## config.mk

```make
export PLATFORM = asap7
export DESIGN_NAME = mem_access_ctrl_flat
export DESIGN_NICKNAME = d
export VERILOG_FILES = /design/src/rtl/mem_ctrl_pkg.sv /design/src/rtl/mem_access_ctrl_if.sv /design/src/rtl/mem_byte_lane.sv /design/src/rtl/mem_access_ctrl.sv /design/src/flat_wrapper.sv
export SDC_FILE = /design/constraint.sdc
export NUM_CORES = 1
export LEC_CHECK = 0
export ABC_AREA = 1
export BUFFER_PORTS_ARGS = -buffer_cell BUFx2_ASAP7_75t_R
export CAP_MARGIN = 20
export CORE_UTILIZATION = 43
export CORNER = WC
export CTS_CLUSTER_DIAMETER = 40
export DETAILED_ROUTE_END_ITERATION = 10
export PLACE_DENSITY = 0.71
export RECOVER_POWER = 100
export SETUP_SLACK_MARGIN = 30.0
export SYNTH_ARGS = -nofsm -noshare
export SYNTH_HDL_FRONTEND = slang
export SYNTH_SLANG_ARGS = --single-unit
```

## constraint.sdc

```tcl
# times in ps, capacitances in fF
create_clock -name Clk -period 690 [get_ports Clk]
set_clock_uncertainty 15 [all_clocks]
set_input_delay 207 -clock Clk [delete_from_list [all_inputs] [get_ports Clk]]
set_output_delay 207 -clock Clk [all_outputs]
set_load 2 [all_outputs]
```

## src/rtl/mem_ctrl_pkg.sv

```systemverilog
// -----------------------------------------------------------------------------
// mem_ctrl_pkg
// Shared definitions for the memory access controller:
//   - OP_SIZE encodings (SZ_BYTE, SZ_HALF, SZ_WORD; 2'b11 behaves as a word)
//   - controller FSM state encoding
//   - nbytes(): number of one-byte RAM slots an access of a given size needs
// -----------------------------------------------------------------------------
package mem_ctrl_pkg;

    localparam logic [1:0] SZ_BYTE = 2'b00;
    localparam logic [1:0] SZ_HALF = 2'b01;
    localparam logic [1:0] SZ_WORD = 2'b10;

    typedef enum logic [1:0] {
        ST_IDLE   = 2'd0,
        ST_ACCESS = 2'd1,
        ST_DONE   = 2'd2
    } state_e;

    // Any encoding other than byte/halfword is a word access.
    function automatic logic [2:0] nbytes(input logic [1:0] size);
        case (size)
            SZ_BYTE: return 3'd1;
            SZ_HALF: return 3'd2;
            default: return 3'd4;
        endcase
    endfunction

endpackage

```

## src/rtl/mem_access_ctrl_if.sv

```systemverilog
// -----------------------------------------------------------------------------
// mem_access_ctrl_if
// Datapath-side bus between the control unit / MAR / MDR and the memory
// access controller.
//   MFA      CU -> ctrl  memory function active (level request)
//   MOV_RW   CU -> ctrl  1 = load, 0 = store
//   OP_SIZE  CU -> ctrl  00 byte, 01 halfword, 1x word
//   SIGNED   CU -> ctrl  sign-extend byte/halfword loads
//   MAR      CU -> ctrl  byte address
//   DATA_IN  CU -> ctrl  store data from MDR
//   DATA_OUT ctrl -> CU  load result to MDR input mux
//   MFC      ctrl -> CU  memory function complete
//   MISALIGN ctrl -> CU  misaligned-access flag
// Modports: master = control unit side, slave = controller side.
// -----------------------------------------------------------------------------
interface mem_access_ctrl_if;

    logic        MFA;
    logic        MOV_RW;
    logic [1:0]  OP_SIZE;
    logic        SIGNED;
    logic [31:0] MAR;
    logic [31:0] DATA_IN;
    logic [31:0] DATA_OUT;
    logic        MFC;
    logic        MISALIGN;

    modport master (
        output MFA, MOV_RW, OP_SIZE, SIGNED, MAR, DATA_IN,
        input  DATA_OUT, MFC, MISALIGN
    );

    modport slave (
        input  MFA, MOV_RW, OP_SIZE, SIGNED, MAR, DATA_IN,
        output DATA_OUT, MFC, MISALIGN
    );

endinterface

```

## src/rtl/mem_byte_lane.sv

```systemverilog
// -----------------------------------------------------------------------------
// mem_byte_lane
// Combinational big-endian byte shifter / extender.
//   data      in  32  store value
//   nb        in  3   access width in bytes (1, 2 or 4)
//   idx       in  2   byte slot index (0 = lowest address)
//   is_signed in  1   sign-extend byte/halfword loads
//   acc       in  32  assembled load bytes, last byte read in [7:0]
//   wbyte     out 8   store byte for slot idx
//   load      out 32  extended load result
// Slot 0 carries the most significant byte of an nb-byte value.
// -----------------------------------------------------------------------------
module mem_byte_lane (
    input  logic [31:0] data,
    input  logic [2:0]  nb,
    input  logic [1:0]  idx,
    input  logic        is_signed,
    input  logic [31:0] acc,
    output logic [7:0]  wbyte,
    output logic [31:0] load
);

    // Byte position inside data counted from bit 0: (nb - 1) - idx.
    logic [1:0] sh;

    assign sh    = 2'(nb - 3'd1) - idx;
    assign wbyte = 8'(data >> {sh, 3'b000});

    always_comb begin
        load = acc;
        case (nb)
            3'd1:    load = {{24{is_signed & acc[7]}},  acc[7:0]};
            3'd2:    load = {{16{is_signed & acc[15]}}, acc[15:0]};
            default: load = acc;
        endcase
    end

endmodule

```

## src/rtl/mem_access_ctrl.sv

```systemverilog
// -----------------------------------------------------------------------------
// mem_access_ctrl
// Memory access controller between the datapath MAR/MDR and a byte-wide RAM.
// Serialises byte/halfword/word accesses into one-byte RAM slots of
// WAIT_STATES+1 cycles each, big-endian, and answers the MFA/MFC handshake.
//
// Parameters: ADDR_W (RAM byte-address width), WAIT_STATES (0..15)
// Ports:
//   Clk        in   system clock, rising edge
//   Reset      in   asynchronous active-low reset
//   bus        slv  datapath handshake/bus (mem_access_ctrl_if.slave)
//   ram_addr   out  RAM byte address
//   ram_wdata  out  RAM write byte
//   ram_we     out  RAM write strobe (last cycle of a write slot)
//   ram_rdata  in   RAM read byte, combinational from ram_addr
//
// Build option: MEM_MISALIGN_TRAP_EN
//   defined   - misaligned halfword/word accesses do no RAM cycle and finish
//               with MFC=1, MISALIGN=1
//   undefined - low address bits are forced aligned, MISALIGN is tied to 0
// -----------------------------------------------------------------------------
module mem_access_ctrl
    import mem_ctrl_pkg::*;
#(
    parameter int ADDR_W      = 9,
    parameter int WAIT_STATES = 1
) (
    input  logic              Clk,
    input  logic              Reset,
    mem_access_ctrl_if.slave  bus,
    output logic [ADDR_W-1:0] ram_addr,
    output logic [7:0]        ram_wdata,
    output logic              ram_we,
    input  logic [7:0]        ram_rdata
);

    localparam logic [3:0] WS = 4'(WAIT_STATES);

    state_e            state;
    logic [ADDR_W-1:0] addr_q;
    logic [2:0]        nb_q;
    logic [1:0]        idx_q;
    logic [3:0]        wcnt;
    logic              rd_q;
    logic              sgn_q;
    logic [31:0]       wdata_q;
    logic [31:0]       acc;
    logic [31:0]       data_out_q;
    logic              mfc_q;
    logic              trap_q;
    logic              hold_q;

    logic [2:0]        nb_in;
    logic [1:0]        idx_nx;
    logic [ADDR_W-1:0] start_addr;
    logic              misaligned;
    logic [31:0]       lane_data;
    logic [2:0]        lane_nb;
    logic [1:0]        lane_idx;
    logic [7:0]        lane_wbyte;
    logic [31:0]       lane_load;
    logic              unused_mar_hi;

    assign nb_in  = nbytes(bus.OP_SIZE);
    assign idx_nx = idx_q + 2'd1;

    // Only the low ADDR_W bits address the RAM; the rest wrap away.
    assign unused_mar_hi = ^bus.MAR[31:ADDR_W];

    // NOTE: every variable written in always_comb gets a default first, so no
    // path leaves it unassigned and no latch is inferred.
    always_comb begin
        start_addr = bus.MAR[ADDR_W-1:0];
        if (nb_in == 3'd2)      start_addr[0]   = 1'b0;
        else if (nb_in == 3'd4) start_addr[1:0] = 2'b00;
    end

`ifdef MEM_MISALIGN_TRAP_EN
    assign misaligned   = (nb_in == 3'd2 && bus.MAR[0]) ||
                          (nb_in == 3'd4 && bus.MAR[1:0] != 2'b00);
    assign bus.MISALIGN = mfc_q & trap_q;
`else
    assign misaligned   = 1'b0;
    assign bus.MISALIGN = 1'b0;
`endif

    // In IDLE the lane looks at the live request so slot 0's byte can be
    // registered on the capture edge; later it prepares the next slot.
    assign lane_data = (state == ST_IDLE) ? bus.DATA_IN : wdata_q;
    assign lane_nb   = (state == ST_IDLE) ? nb_in : nb_q;
    assign lane_idx  = (state == ST_IDLE) ? 2'd0 : idx_nx;

    mem_byte_lane u_lane (
        .data      (lane_data),
        .nb        (lane_nb),
        .idx       (lane_idx),
        .is_signed (sgn_q),
        .acc       (acc),
        .wbyte     (lane_wbyte),
        .load      (lane_load)
    );

    assign bus.DATA_OUT = data_out_q;
    assign bus.MFC      = mfc_q;

    // NOTE: sequential state uses non-blocking assignments only, so every
    // register samples the pre-edge values regardless of statement order.
    always_ff @(posedge Clk or negedge Reset) begin
        if (!Reset) begin
            state      <= ST_IDLE;
            addr_q     <= '0;
            nb_q       <= 3'd1;
            idx_q      <= 2'd0;
            wcnt       <= 4'd0;
            rd_q       <= 1'b0;
            sgn_q      <= 1'b0;
            wdata_q    <= '0;
            acc        <= '0;
            data_out_q <= '0;
            mfc_q      <= 1'b0;
            trap_q     <= 1'b0;
            hold_q     <= 1'b0;
            ram_addr   <= '0;
            ram_wdata  <= '0;
            ram_we     <= 1'b0;
        end else begin
            case (state)
                ST_IDLE: begin
                    if (bus.MFA) begin
                        addr_q  <= start_addr;
                        nb_q    <= nb_in;
                        rd_q    <= bus.MOV_RW;
                        sgn_q   <= bus.SIGNED;
                        wdata_q <= bus.DATA_IN;
                        idx_q   <= 2'd0;
                        wcnt    <= 4'd0;
                        acc     <= '0;
                        if (misaligned) begin
                            // One settling cycle in DONE before MFC/MISALIGN.
                            state  <= ST_DONE;
                            trap_q <= 1'b1;
                            hold_q <= 1'b1;
                        end else begin
                            state     <= ST_ACCESS;
                            ram_addr  <= start_addr;
                            ram_wdata <= lane_wbyte;
                            ram_we    <= !bus.MOV_RW && (WS == 4'd0);
                        end
                    end
                end

                ST_ACCESS: begin
                    if (wcnt == WS) begin
                        if (rd_q) acc <= {acc[23:0], ram_rdata};
                        if (idx_q == 2'(nb_q - 3'd1)) begin
                            state  <= ST_DONE;
                            ram_we <= 1'b0;
                        end else begin
                            idx_q     <= idx_nx;
                            wcnt      <= 4'd0;
                            ram_addr  <= addr_q + ADDR_W'(idx_nx);
                            ram_wdata <= lane_wbyte;
                            ram_we    <= !rd_q && (WS == 4'd0);
                        end
                    end else begin
                        wcnt   <= wcnt + 4'd1;
                        ram_we <= !rd_q && (wcnt + 4'd1 == WS);
                    end
                end

                ST_DONE: begin
                    if (hold_q) begin
                        hold_q <= 1'b0;
                    end else if (!mfc_q) begin
                        mfc_q <= 1'b1;
                        if (rd_q && !trap_q) data_out_q <= lane_load;
                    end else if (!bus.MFA) begin
                        mfc_q  <= 1'b0;
                        trap_q <= 1'b0;
                        state  <= ST_IDLE;
                    end
                end

                default: state <= ST_IDLE;
            endcase
        end
    end

endmodule

```

## src/flat_wrapper.sv

```systemverilog
// flat-port wrapper written by rule: the top's interface ports become plain ports
module mem_access_ctrl_flat import mem_ctrl_pkg::*;
#(
    parameter int ADDR_W      = 9,
    parameter int WAIT_STATES = 1
)
  (Clk, Reset, ram_addr, ram_wdata, ram_we, ram_rdata, bus_MFA, bus_MOV_RW, bus_OP_SIZE, bus_SIGNED, bus_MAR, bus_DATA_IN, bus_DATA_OUT, bus_MFC, bus_MISALIGN);
  mem_access_ctrl_if bus_i ();
  input  logic Clk;
  input  logic Reset;
  output logic [ADDR_W-1:0] ram_addr;
  output logic [7:0] ram_wdata;
  output logic ram_we;
  input  logic [7:0] ram_rdata;
  input wire logic [$bits(bus_i.MFA)-1:0] bus_MFA;
  input wire logic [$bits(bus_i.MOV_RW)-1:0] bus_MOV_RW;
  input wire logic [$bits(bus_i.OP_SIZE)-1:0] bus_OP_SIZE;
  input wire logic [$bits(bus_i.SIGNED)-1:0] bus_SIGNED;
  input wire logic [$bits(bus_i.MAR)-1:0] bus_MAR;
  input wire logic [$bits(bus_i.DATA_IN)-1:0] bus_DATA_IN;
  output wire logic [$bits(bus_i.DATA_OUT)-1:0] bus_DATA_OUT;
  output wire logic [$bits(bus_i.MFC)-1:0] bus_MFC;
  output wire logic [$bits(bus_i.MISALIGN)-1:0] bus_MISALIGN;
  assign bus_i.MFA = bus_MFA;
  assign bus_i.MOV_RW = bus_MOV_RW;
  assign bus_i.OP_SIZE = bus_OP_SIZE;
  assign bus_i.SIGNED = bus_SIGNED;
  assign bus_i.MAR = bus_MAR;
  assign bus_i.DATA_IN = bus_DATA_IN;
  assign bus_DATA_OUT = bus_i.DATA_OUT;
  assign bus_MFC = bus_i.MFC;
  assign bus_MISALIGN = bus_i.MISALIGN;
  mem_access_ctrl #(.ADDR_W(ADDR_W), .WAIT_STATES(WAIT_STATES)) u_core (.Clk(Clk), .Reset(Reset), .bus(bus_i), .ram_addr(ram_addr), .ram_wdata(ram_wdata), .ram_we(ram_we), .ram_rdata(ram_rdata));
endmodule
```

==> After elaboration in Yosys (flattened, before gate mapping) <==
Cells that the tools add are included.
{ "word_totals": {"regBits": 137, "in_bits": 79, "elab_cells": 93} }
{ "op_classes": {"reduce_logical": 12, "muxes": 39, "n_shift": 1, "bitwise_logic": 3, "n_eq_ne": 18, "add_sub_neg": 6} }
{ "op_table": {"columns": ["cell", "n"], "rows": [
  ["2-to-1 mux 32 bit", 4],
  ["case mux 32 bit (2 select lines)", 2],
  ["right shift 32 x 5 -> 8 bit", 1],
  ["2-to-1 mux 9 bit", 3],
  ["2-to-1 mux 8 bit", 3],
  ["2-to-1 mux 2 bit", 10],
  ["case mux 9 bit (2 select lines)", 1],
  ["case mux 8 bit (2 select lines)", 1],
  ["2-to-1 mux 4 bit", 3],
  ["adder 9 x 2 -> 9 bit", 1],
  ["== test 4 x 1 -> 1 bit, second input constant", 2],
  ["inequality test 2 x 1 -> 1 bit, second input constant", 4],
  ["case mux 4 bit (2 select lines)", 1],
  ["AND reduction 4 bit", 2],
  ["== test 3 x 2 -> 1 bit, second input constant", 2],
  ["2-to-1 mux 1 bit", 6],
  ["inequality test 2 bit, second input constant", 3],
  ["case mux 2 bit (3 select lines)", 1],
  ["case mux 3 bit (2 select lines)", 1],
  ["AND reduction 3 bit", 2],
  ["AND reduction 5 bit", 1],
  ["adder 4 x 1 -> 4 bit, second input constant", 1],
  ["== test 2 x 1 -> 1 bit, second input constant", 2],
  ["logical NOT 2 bit", 2],
  ["17 further kinds", 20]
]} }

==> Logic depth before layout (Yosys ltp) <==
Gate-level depths: netlist (run 1).
{ "logic_depth": {"depth_word": 9, "depth_mapped": 12, "depth_no_buf": 10} }

==> Cells and area by module <==
Synthesis (run 1) repeated with hierarchy kept, for this count alone.
{ "unflattened": {"cells_unflattened": 904, "area_unflattened_um2": 121.145} }
{ "by_module_without_submodules": {"columns": ["mod", "seq_area_each_um2", "area_each_um2", "cells_each", "instances"], "rows": [
  ["mem_access_ctrl", 51.934, 105.865, 759, 1],
  ["mem_byte_lane", 0.000, 15.280, 145, 1]
]} }

==> Worst setup path before layout (run 1) <==
Ideal clock, no wire load.
{ "synth_timing": {"path_kind": "input-to-reg", "startpoint": "input port bus_MFA", "endpoint": "register u_core.ram_addr[3]", "required_ps": 636.5, "path_buffers": 2, "setup_time_ps": 38.5, "setup_slack_ps": 104.6, "stages": 9, "arrival_time_ps": 532.0, "path_cell_list": "BUFx3 INVx1 AO21x1 INVx1 NAND2x1 AOI21x1 BUFx2 NAND2x1 OAI21x1"} }
{ "synth_via": {"elab_chain_len": 2} }
{ "synth_rtl": {"columns": ["element", "line", "source"], "rows": [
  ["from (decl)", "flat_wrapper.sv:15", "input wire logic [$bits(bus_i.MFA)-1:0] bus_MFA;"],
  ["inequality test 2 bit (no source line)", null, null],
  ["AND reduction 4 bit (no source line)", null, null],
  ["to (signal assigned)", "mem_access_ctrl.sv:145", "ram_addr <= start_addr;"],
  ["to (signal assigned)", "mem_access_ctrl.sv:161", "ram_addr <= addr_q + ADDR_W'(idx_nx);"],
  ["to (decl)", "mem_access_ctrl.sv:31", "output logic [ADDR_W-1:0] ram_addr,"]
]} }
No other way between the ends.
A chain may end at the register's enable or synchronous reset.

==> Worst setup path in the final report (run 1) <==
{ "layout_timing": {"startpoint": "register u_core.state[1]", "endpoint": "register u_core.ram_wdata[7]"} }
{ "layout_via": {"elab_chain_len": 8, "word_cells_on_any_way": 17} }
{ "layout_rtl": {"columns": ["element", "line", "source"], "rows": [
  ["from (decl)", "mem_access_ctrl.sv:39", "state_e state;"],
  ["from (signal assigned)", "mem_access_ctrl.sv:110", "state <= ST_IDLE;"],
  ["from (signal assigned)", "mem_access_ctrl.sv:140", "state <= ST_DONE;"],
  ["from (signal assigned)", "mem_access_ctrl.sv:144", "state <= ST_ACCESS;"],
  ["logical NOT 2 bit", null, null],
  ["2-to-1 mux 3 bit", "mem_access_ctrl.sv:90", "assign lane_nb = (state == ST_IDLE) ? nb_in : nb_q;"],
  ["subtractor 2 x 1 -> 2 bit", "mem_byte_lane.sv:26", "assign sh = 2'(nb - 3'd1) - idx;"],
  ["subtractor 2 bit", "mem_byte_lane.sv:26", null],
  ["right shift 32 x 5 -> 8 bit", "mem_byte_lane.sv:27", "assign wbyte = 8'(data >> {sh, 3'b000});"],
  ["2-to-1 mux 8 bit", "mem_access_ctrl.sv:155", "if (idx_q == 2'(nb_q - 3'd1)) begin"],
  ["2-to-1 mux 8 bit", "mem_access_ctrl.sv:153", "if (wcnt == WS) begin"],
  ["case mux 8 bit (2 select lines)", "mem_access_ctrl.sv:127", "case (state)"],
  ["to (signal assigned)", "mem_access_ctrl.sv:146", "ram_wdata <= lane_wbyte;"],
  ["to (signal assigned)", "mem_access_ctrl.sv:162", "ram_wdata <= lane_wbyte;"],
  ["to (decl)", "mem_access_ctrl.sv:32", "output logic [7:0] ram_wdata,"]
]} }
Parallel ways exist; a longest one is shown, timed or not. The select of a mux whose other input is x is not followed.

==> impl_metrics.csv, run 1 <==
group,metric,value,unit
flow_run,maxCapViolCount,0,
critical_path,start_kind,"register",
routing,wl,2.13,mm
critical_path,arrival,685,ps
routing,ant_nets,0,
yosys,syn_area,115,um2
placement,dp_hpwl,1.54,mm
clock_network,cts_resized,0,
global_route,grt_use_total,7.91,%
sta,drv_slew,119,
routing,post_drt_wl_per_cell,1.76,um
critical_path,worstPathMaxFanout,12,
run_status,status,"finished with violations",
critical_path,slowest_delay,112,ps
sta,worst_slack,76.3,ps
final_layout,antennaDiodeCount,0,
placement,post-place-cells,1177,
sta,hold_viol_final,0,
clock_network,cts_tree,"built",
sta,worst_slew_pin_slew,497,ps
global_route,grt_pass1_wl,3.53,mm
placement,placed_area,131,um2
yosys,ys_seq_area_share,45.0,%
final_layout,areaGrowthSynthToFinish,17.5,%
final_layout,drive_gt1_share,19.6,%
final_layout,layout.nets,1156,
critical_path,worst-setup-path-type,"register to register",
sta,period_share,88.9,%
critical_path,critPathRequiredTime,761,ps
yosys,async_flop_share,100,%
critical_path,critPathMostFrequentCell,"INVx1",
clock_network,clock_sinks,137,
critical_path,cp_slowest_cell,"DFFASRHQNx1",
yosys,synth_most_common_cell,"NOR2x1",
floorplanning,die_x,18.4,um
sta,setup_tns,0,ps
global_route,grt_pass1_vias,7316,
power_and_ir_drop,leakagePower,1230,nW
floorplanning,die_h,18.4,um
final_layout,final-instance-count-excl-fill,1209,
yosys,synthTopCellsByCount,"NOR2x1, DFFASRHQNx1, INVx1",
critical_path,cp_cell_sequence,"BUFx2 > INVx1 > NOR2x2 > INVx1 > AO21x1 > NAND2x1 > AOI21x1 > INVx1 > NAND2x1 > OAI21x1",
clock_network,clockBufferDepth,2,
run_status,violations,"max-slew violations",
sta,period_needed,614,ps
floorplanning,io_pins,131,
routing,vias,7742,
yosys,synth_cell_types,31,
floorplanning,std_cell_rows,60,
placement,place_ws,63.3,ps
yosys,synthTopCellsByArea,"DFFASRHQNx1, NOR2x1, AOI21x1",
yosys,ys_warn_count,1,
sta,fmax,1630,MHz
floorplanning,dieArea,338,um2
yosys,yosys.area.top_type,"DFFASRHQNx1",
final_layout,fillCellCount,1454,
clock_network,cts_htree_levels,4,
power_and_ir_drop,powerDensity,8460,nW/um2
yosys,netlist_instances,844,
placement,io_buffers,106,
critical_path,critPathTopFamily,"buffers and inverters",
routing,drcViolationCount,0,
clock_network,clock_latency,125,ps
routing,detail_route.iter0.violations,229,
yosys,synth-seq-cells,137,
yosys,ys.flop_type,"DFFASRHQNx1",
yosys,syn_avg_cell_area,0.137,um2
routing,dr.pass1.iters,4,
critical_path,cp_num_buf_inv,4,
clock_network,postCtsSetupBuffers,0,
clock_network,postCtsHoldBufs,0,
final_layout,postLayoutCellArea,136,um2
clock_network,cts_root_buffer,"BUFx4",
global_route,grt_max_degree,67,
floorplanning,core,264,um2
hold_path,min_path_type,"register to register",
sta,setup_viol,0,
clock_network,numCtsBuffers,17,
sta,slew_headroom,-55.4,%
critical_path,end_kind,"register",
routing,viasPerCell,6.40,
sta,rsz0062_at_grt,"false",
placement,gp_routability_congestion,0.530,
yosys,synth.top_cell.area_share,45.0,%
global_route,overflow,0,
clock_network,clkTransAtPathRegs,23,ps
power_and_ir_drop,vdd_drop_max,3.68,mV
floorplanning,floorplan.initialDensity,43.7,%
worst reg2reg max path, stage by stage (launching register included):
cell,delay [ps]
DFFASRHQNx1,112
BUFx2,76
INVx1,43
NOR2x2,21
INVx1,18
AO21x1,41
NAND2x1,42
AOI21x1,33
INVx1,110
NAND2x1,46
OAI21x1,21
where the power goes:
| group | internal, W | total [W] | leakage, nW | switching (W) |
|---|---|---|---|---|
| Clock | 0.000108 | 0.000183 | 102 | 0.0000746 |
| Sequential | 0.000295 | 0.000355 | 321 | 0.0000602 |
| Combinational | 0.000251 | 0.000609 | 811 | 0.000357 |
final timing paths:
| check | startpoint | to | slack [ps] | depth (start not counted) |
|---|---|---|---|---|
| max | u_core.state[1]$_DFFE_PN0P_ | u_core.ram_wdata[7]$_DFFE_PN0P_ | 76 | 10 |
| min | u_core.ram_addr[3]$_DFFE_PN0P_ | u_core.ram_addr[3]$_DFFE_PN0P_ | 69 | 1 |
| max reg2reg | u_core.state[1]$_DFFE_PN0P_ | u_core.ram_wdata[7]$_DFFE_PN0P_ | 76 | 10 |
| min reg2reg | u_core.ram_addr[3]$_DFFE_PN0P_ | u_core.ram_addr[3]$_DFFE_PN0P_ | 69 | 1 |
| max in group asynchronous | Reset | u_core.acc[31]$_DFFE_PN0P_ | 119 | 2 |
| min in group asynchronous | Reset | u_core.bus.DATA_OUT[25]$_DFFE_PN0P_ | 161 | 1 |
cells in the final DEF (no fill, tap or decap), types with 2 or more instances in the layout:
cell type    synthesis  routed
INVx4                0       2
NOR2x1             147     148
BUFx8                0       2
OR3x1                3       3
BUFx10               0      19
NAND2x1             58      58
DFFASRHQNx1        137     137
NOR2x2               3       2
AO21x1              83      83
NAND3x1             18      18
OA21x2              17      17
OAI21x1             38      38
AND2x2              19      19
BUFx2               44     126
INVx3                0       3
BUFx6f               1       2
INVx5                0       3
AOI21x1             82      82
XOR2x2               6       6
BUFx3                6       2
XNOR2x2              3       3
AOI22x1             16      16
AND3x1              33      33
INVx1              116     118
TIEHIx1              1     137
per-stage QoR:
stage	util [%]	hold slack, ps	total power [W]
finish	51.3	68.7	0.00115
global route	51.3	71.0	0.00120
CTS	51.4	69.6	0.00116
detailed placement	49.4	68.3	0.000970
global placement	49.4	67.3	0.000965
floorplan	-	64.4	0.000877
layout make-up:
type	instances	area [um2]	area share [%]
clock buffer	24	4.48	3.30
clock inverter	8	0.700	0.516
inverter	119	5.22	3.85
multi-input combinational	534	54.0	39.9
sequential	137	51.9	38.3
tap	120	3.50	2.58
tie	138	6.04	4.45
timing repair buffer	129	9.62	7.10
cell families (layout without fill, tap and decap cells):
logic type	Yosys count	after routing	synth area share, %
DFF	137	137	45.0
adders and majority gates	1	1	0.177
and+or+nand+nor	284	284	23.1
other	2	138	0.0758
xor gates and xnor gates	9	9	1.25
buffers and inverters	171	280	8.01
AOI/OAI and AO/OA	240	240	22.4
sequential cells by signal (all words and copies together), names as in the netlist:
register and flops:
u_core.state 2, u_core.idx_q 2, u_core.wdata_q 32, u_core.rd_q 1, u_core.nb_q 3, u_core.wcnt 4
u_core.ram_addr 9, u_core.ram_wdata 8, u_core.sgn_q 1, u_core.bus.MFC 1, u_core.addr_q 9, u_core.ram_we 1
u_core.acc 32, u_core.bus.DATA_OUT 32
layer usage:
layer  wire length, um  up-vias  share of wire [%]  GRT usage [%]
M3                1060      356                 50           15.5
M6                   0        0                  0              0
M5                  75        2                3.5           2.60
M7                   0        -                  0              0
M2                 825     4306                 39           18.8
M1                   -     3009                  -              -
M4                 160       69                7.5           1.96
No activity file was read; power rests on OpenSTA's default activity.
==> inputs of run 2 (changes only) <==
--- a/config.mk
+++ b/config.mk
@@ -12,7 +12,7 @@
 export CORNER = WC
 export CTS_CLUSTER_DIAMETER = 40
 export DETAILED_ROUTE_END_ITERATION = 10
-export PLACE_DENSITY = 0.71
+export PLACE_DENSITY = 0.74
 export RECOVER_POWER = 100
 export SETUP_SLACK_MARGIN = 30.0
 export SYNTH_ARGS = -nofsm -noshare
==> constraint.sdc (replaced) <==
# times in ps, capacitances in fF
create_clock -name Clk -period 549 [get_ports Clk]
set_clock_uncertainty 15 [all_clocks]
set_input_delay 164.7 -clock Clk [delete_from_list [all_inputs] [get_ports Clk]]
set_output_delay 164.7 -clock Clk [all_outputs]
set_load 2 [all_outputs]
==> run 2 against run 1 <==
  * The flow still finishes with violations (max-slew violations)
  * Sequential power is 25% higher
  * Register-to-register slack lost 40 ps
  * Sequential share of layout area decreased by 0.70 points
  * Clock power rose by 20%
  * Combinational power grew 30%
  * Largest power group unchanged
  * Critical endpoint is now u_core.acc[12]$_DFFE_PN0P_
  * Total power grew 27%
  * Clock-buffer cell count fell by 3
  * Sequential cell count is the same
==> impl_metrics.csv, run 2 (synthesis gave the netlist of run 1 again) <==
group,metric,value,unit
run_status,status,"finished with violations",
run_status,violations,"max-slew violations",
final_layout,layout_common_cells,"BUFx2, NOR2x1, DFFASRHQNx1, TIEHIx1, INVx1",
power_and_ir_drop,vdd_drop_max,4.36,mV
sta,worst_slack,36.0,ps
routing,dr.pass1.iters,4,
final_layout,layout_commonest_cell,"BUFx2",
critical_path,regToRegSetupSlack,36,ps
critical_path,end_kind,"register",
routing,wl,2.24,mm
sta,period_needed,513,ps
routing,vias,7951,
global_route,overflow,0,
clock_network,clkTransAtPathRegs,25,ps
sta,worst_slew_pin_slew,353,ps
critical_path,slowest_delay,97,ps
routing,post_drt_wl_per_cell,1.81,um
clock_network,postCtsHoldBufs,0,
floorplanning,io_pins,131,
placement,placed_area,133,um2
global_route,grt_max_degree,47,
routing,detail_route.iter0.violations,127,
floorplanning,die_x,18.4,um
global_route,grt_use_total,8.14,%
floorplanning,dieArea,338,um2
sta,fmax,1950,MHz
final_layout,postLayoutCellArea,138,um2
sta,drv_slew,47,
critical_path,arrival,588,ps
flow_run,maxCapViolCount,0,
power_and_ir_drop,powerDensity,10600,nW/um2
routing,viasPerCell,6.41,
routing,drcViolationCount,0,
routing,m2Wirelength,839,um
sta,rsz0062_at_grt,"false",
critical_path,worst-setup-path-type,"register to register",
floorplanning,std_cell_rows,60,
placement,place_ws,-4.44,ps
global_route,grt_pass1_wl,3.63,mm
critical_path,critPathTopFamily,"buffers and inverters",
clock_network,clock_latency,125,ps
critical_path,worstPathMaxFanout,30,
sta,period_share,93.4,%
floorplanning,floorplan.initialDensity,43.7,%
sta,slew_headroom,-10.2,%
routing,wl_m4,183,um
clock_network,cts_root_buffer,"BUFx4",
critical_path,start_kind,"register",
final_layout,drive_gt1_share,22.3,%
routing,wl_m3,1.15,mm
placement,io_buffers,106,
sta,setup_tns,0,ps
hold_path,min_path_type,"primary input to register",
critical_path,critPathRequiredTime,624,ps
final_layout,layout.nets,1189,
routing,ant_nets,0,
placement,dp_hpwl,1.64,mm
clock_network,clock_sinks,137,
critical_path,cp_num_buf_inv,4,
clock_network,numCtsBuffers,17,
critical_path,cp_cell_sequence,"BUFx3 > NOR2x1 > INVx2 > AO21x1 > NAND2x1 > BUFx2 > NOR2x2 > BUFx3 > NOR2x1 > AO21x1",
final_layout,antennaDiodeCount,0,
floorplanning,die_h,18.4,um
clock_network,clockBufferDepth,2,
global_route,grt_pass1_vias,7453,
floorplanning,core,264,um2
placement,gp_routability_congestion,0.548,
sta,setup_viol,0,
final_layout,areaGrowthSynthToFinish,19.7,%
power_and_ir_drop,leakagePower,1300,nW
critical_path,cp_slowest_cell,"DFFASRHQNx1",
sta,hold_viol_final,0,
clock_network,cts_htree_levels,4,
clock_network,cts_tree,"built",
run 2: report_power, final:
part / switching, W / internal, W / leakage, nW
clock network: 0.0000954 / 0.000124 / 94.8
registers: 0.0000745 / 0.000370 / 321
logic: 0.000460 / 0.000331 / 884
run 2: through the flow:
stage / total power [W] / utilization [%] / instances / hold WS (ps)
2_1_floorplan: 0.00111 / - / 980 / 64.2
3_3_place_gp: 0.00123 / 50.5 / 1205 / 67.5
3_5_place_dp: 0.00124 / 50.5 / 1205 / 68.4
4_1_cts: 0.00147 / 52.4 / 1235 / 31.3
5_1_grt: 0.00152 / 52.3 / 1240 / 48.8
6_report: 0.00146 / 52.3 / 1240 / 55.8
run 2: final timing paths:
kind | start | to | cells after the start
min in group asynchronous | Reset | u_core.bus.DATA_OUT[25]$_DFFE_PN0P_ | 1
max reg2reg | u_core.state[0]$_DFFE_PN0P_ | u_core.acc[12]$_DFFE_PN0P_ | 10
max in group asynchronous | Reset | u_core.acc[22]$_DFFE_PN0P_ | 2
min reg2reg | u_core.ram_addr[2]$_DFFE_PN0P_ | u_core.ram_addr[2]$_DFFE_PN0P_ | 1
min | bus_DATA_IN[28] | u_core.wdata_q[28]$_DFFE_PN0P_ | 2
max | u_core.state[0]$_DFFE_PN0P_ | u_core.acc[12]$_DFFE_PN0P_ | 10
run 2: per-layer routing:
| metal | global-route usage, % | vias up | share of wire, % |
|---|---|---|---|
| M1 | - | 3074 | - |
| M3 | 16.9 | 409 | 51 |
| M7 | 0 | - | 0 |
| M4 | 2.16 | 74 | 8.2 |
| M2 | 18.3 | 4394 | 37 |
| M5 | 2.52 | 0 | 3.2 |
| M6 | 0 | 0 | 0 |
run 2: layout make-up:
type	count	area, um2
tie cells	138	6.04
repair buffers	161	12.3
clock buffers	21	3.99
inverters	119	5.29
fillers	1419	126
clock inverters	9	0.816
well taps	120	3.50
multi-input cells	535	54.2
flip-flops and latches	137	51.9
run 2: timing repair:
item,in CTS,in global routing
gates resized for setup,2,9
pin swaps,0,1
cloned,0,1
setup buffers,0,4
endpoints found under the setup margin,11,67
run 2: worst register-to-register path, stage by stage, from the launching register on:
cell,delay [ps]
DFFASRHQNx1,97
BUFx3,59
NOR2x1,35
INVx2,16
AO21x1,40
NAND2x1,28
BUFx2,41
NOR2x2,19
BUFx3,70
NOR2x1,33
AO21x1,29
==> inputs of run 3 (changes only) <==
--- a/config.mk
+++ b/config.mk
@@ -5,7 +5,6 @@
 export SDC_FILE = /design/constraint.sdc
 export NUM_CORES = 1
 export LEC_CHECK = 0
-export ABC_AREA = 1
 export BUFFER_PORTS_ARGS = -buffer_cell BUFx2_ASAP7_75t_R
 export CAP_MARGIN = 20
 export CORE_UTILIZATION = 43
@@ -14,7 +13,6 @@
 export DETAILED_ROUTE_END_ITERATION = 10
 export PLACE_DENSITY = 0.74
 export RECOVER_POWER = 100
-export SETUP_SLACK_MARGIN = 30.0
 export SYNTH_ARGS = -nofsm -noshare
 export SYNTH_HDL_FRONTEND = slang
 export SYNTH_SLANG_ARGS = --single-unit
==> run 3 against run 2 <==
  * The flow still finishes with violations (max-slew violations)
  * Maximum frequency shrank 4.0%
  * Utilization grew 0.20 points
  * Sequential cell count is the same
  * Sequential share of layout area grew 3.5 points
  * Cell area shrank 8.4%
  * First-iteration DRC count grew 56%
  * Sequential power shrank 4%
  * Routed wire length shrank 5.9%
==> impl_metrics.csv, run 3 <==
group,metric,value,unit
yosys,synth_most_common_cell,"DFFASRHQNx1",
clock_network,postCtsHoldBufs,0,
placement,place_ws,17.3,ps
flow_run,maxCapViolCount,0,
floorplanning,die_h,17.7,um
routing,drcViolationCount,0,
power_and_ir_drop,leakagePower,1250,nW
clock_network,cts_tree,"built",
yosys,ys_warn_count,1,
routing,wl,2.11,mm
critical_path,start_kind,"register",
sta,period_needed,534,ps
critical_path,slowest_delay,135,ps
run_status,status,"finished with violations",
clock_network,cts_htree_levels,4,
critical_path,end_kind,"register",
critical_path,critPathTopFamily,"simple AND/OR/NAND/NOR gates",
sta,setup_viol,0,
hold_path,hold_depth,2,
final_layout,fillCellCount,1278,
floorplanning,io_pins,131,
clock_network,cts_resized,0,
clock_network,clock_latency,123,ps
critical_path,worst-setup-path-type,"register to register",
sta,period_share,97.3,%
final_layout,layout.nets,1041,
final_layout,multi_input_area,45.9,um2
critical_path,cp_num_buf_inv,0,
routing,wl_m4,208,um
routing,post_drt_wl_per_cell,1.94,um
clock_network,numCtsBuffers,17,
floorplanning,die_x,17.7,um
global_route,grt_max_degree,62,
yosys,synth_cell_types,36,
yosys,syn_avg_cell_area,0.146,um2
sta,worst_slew_pin_slew,451,ps
yosys,ys_seq_area_share,48.8,%
yosys,synth-seq-cells,137,
global_route,grt_pass1_wl,3.40,mm
critical_path,critPathRequiredTime,615,ps
hold_path,min_path_type,"primary input to register",
critical_path,worstPathMaxFanout,16,
yosys,ys.flop_type,"DFFASRHQNx1",
critical_path,arrival,600,ps
clock_network,postCtsSetupBuffers,0,
final_layout,antennaDiodeCount,0,
power_and_ir_drop,powerDensity,10000,nW/um2
sta,slew_headroom,-41.1,%
yosys,netlist_instances,729,
routing,viasPerCell,6.79,
sta,fmax,1870,MHz
placement,io_buffers,106,
sta,setup_tns,0,ps
clock_network,cts_root_buffer,"BUFx4",
sta,worst_slack,14.9,ps
routing,detail_route.iter0.violations,198,
global_route,grt_use_total,8.22,%
final_layout,areaGrowthSynthToFinish,18.7,%
sta,drv_slew,62,
critical_path,reg2reg_from,"u_core.state[0]$_DFFE_PN0P_",
floorplanning,core,241,um2
clock_network,clockBufferDepth,2,
critical_path,cp_cell_sequence,"AND2x4 > AND3x1 > OR5x1 > OA211x2 > AOI22x1",
floorplanning,std_cell_rows,57,
final_layout,fin_util,52.5,%
routing,dr.pass1.iters,6,
final_layout,seq_area,51.9,um2
clock_network,clock_sinks,137,
critical_path,regToRegSetupSlack,15,ps
run_status,violations,"max-slew violations",
final_layout,layout_common_cells,"DFFASRHQNx1, TIEHIx1, BUFx2, INVx1, AO21x1",
yosys,syn_area,107,um2
global_route,grt_pass1_vias,6809,
placement,gp_routability_congestion,0.556,
yosys,synthTopCellsByCount,"DFFASRHQNx1, INVx1, AO21x1",
placement,dp_hpwl,1.51,mm
floorplanning,floorplan.initialDensity,44.2,%
final_layout,drive_gt1_share,27.8,%
routing,ant_nets,0,
yosys,synthTopCellsByArea,"DFFASRHQNx1, AO21x1, OR3x1",
critical_path,reg2reg_to,"u_core.bus.DATA_OUT[26]$_DFFE_PN0P_",
critical_path,cp_slowest_cell,"DFFASRHQNx1",
critical_path,reg2reg_depth,5,
global_route,overflow,0,
sta,rsz0062_at_grt,"false",
hold_path,hold_path_startpoint,"bus_DATA_IN[17]",
yosys,async_flop_share,100,%
sta,hold_viol_final,0,
routing,m2Wirelength,791,um
floorplanning,dieArea,315,um2
routing,wl_m3,1.03,mm
routing,vias,7386,
yosys,yosys.area.top_type,"DFFASRHQNx1",
yosys,synth.top_cell.area_share,48.8,%
clock_network,clkTransAtPathRegs,25,ps
power_and_ir_drop,vdd_drop_max,3.61,mV
hold_path,holdPathEnd,"u_core.wdata_q[17]$_DFFE_PN0P_",
## run 3: cell types whose count changed after synthesis, moves of 19 or more
cell / delta
INVx1: -25
OR3x1: +60
AND2x2: +27
NOR2x1: -117
AOI21x1: -69
AOI22x1: +19
NAND2x1: -43
## run 3: worst max path at each step
stage	start	depth (start not counted)	to
2_1_floorplan	u_core.idx_q[0]$_DFFE_PN0P_	9	u_core.ram_addr[8]$_DFFE_PN0P_
3_3_place_gp	bus_OP_SIZE[1]	6	u_core.bus.DATA_OUT[23]$_DFFE_PN0P_
3_5_place_dp	bus_OP_SIZE[1]	6	u_core.bus.DATA_OUT[26]$_DFFE_PN0P_
6_report	u_core.state[0]$_DFFE_PN0P_	5	u_core.bus.DATA_OUT[26]$_DFFE_PN0P_
5_1_grt	u_core.state[0]$_DFFE_PN0P_	5	u_core.bus.DATA_OUT[28]$_DFFE_PN0P_
4_1_cts	u_core.idx_q[1]$_DFFE_PN0P_	8	u_core.ram_addr[8]$_DFFE_PN0P_
## run 3: final cells by class
class,count,share of cell area (%)
sequential,137,41.1
multi-input combinational,441,36.3
timing repair buffer,135,7.89
tie,138,4.77
inverter,91,3.15
clock buffer,19,2.96
tap,114,2.63
clock inverter,13,1.25
## run 3: per-layer routing
layer  GRT usage, %  share of wire, %
M2             19.2                37
M3             16.0                49
M4             2.44               9.9
M5             2.81               3.9
M6                0                 0
M7                0                 0
## run 3: cells by family (layout without fill, tap and decap cells)
group           Yosys count  after routing  synth area share, %
compound gates          197            197                 21.5
xor+xnor                 12             12                 1.81
fa+ha+maj                 1              1                0.192
buf+inv                 149            258                 8.08
flops                   137            137                 48.8
other cells               2            138               0.0821
simple gates            231            231                 19.6
## run 3: through the flow
stage | total power (W) | cells | instance area [um2] | hold WS (ps)
floorplan | 0.000952 | 865 | 112 | 62.7
global placement | 0.00103 | 1056 | 121 | 65.5
detailed placement | 0.00104 | 1056 | 121 | 66.3
CTS | 0.00127 | 1088 | 127 | 36.8
global route | 0.00131 | 1088 | 126 | 50.0
finish | 0.00126 | 1088 | 126 | 58.2
## run 3: power by group
| group | switching, W | internal (W) |
|---|---|---|
| Combinational | 0.000307 | 0.000301 |
| Sequential | 0.0000676 | 0.000360 |
| Clock | 0.000104 | 0.000123 |
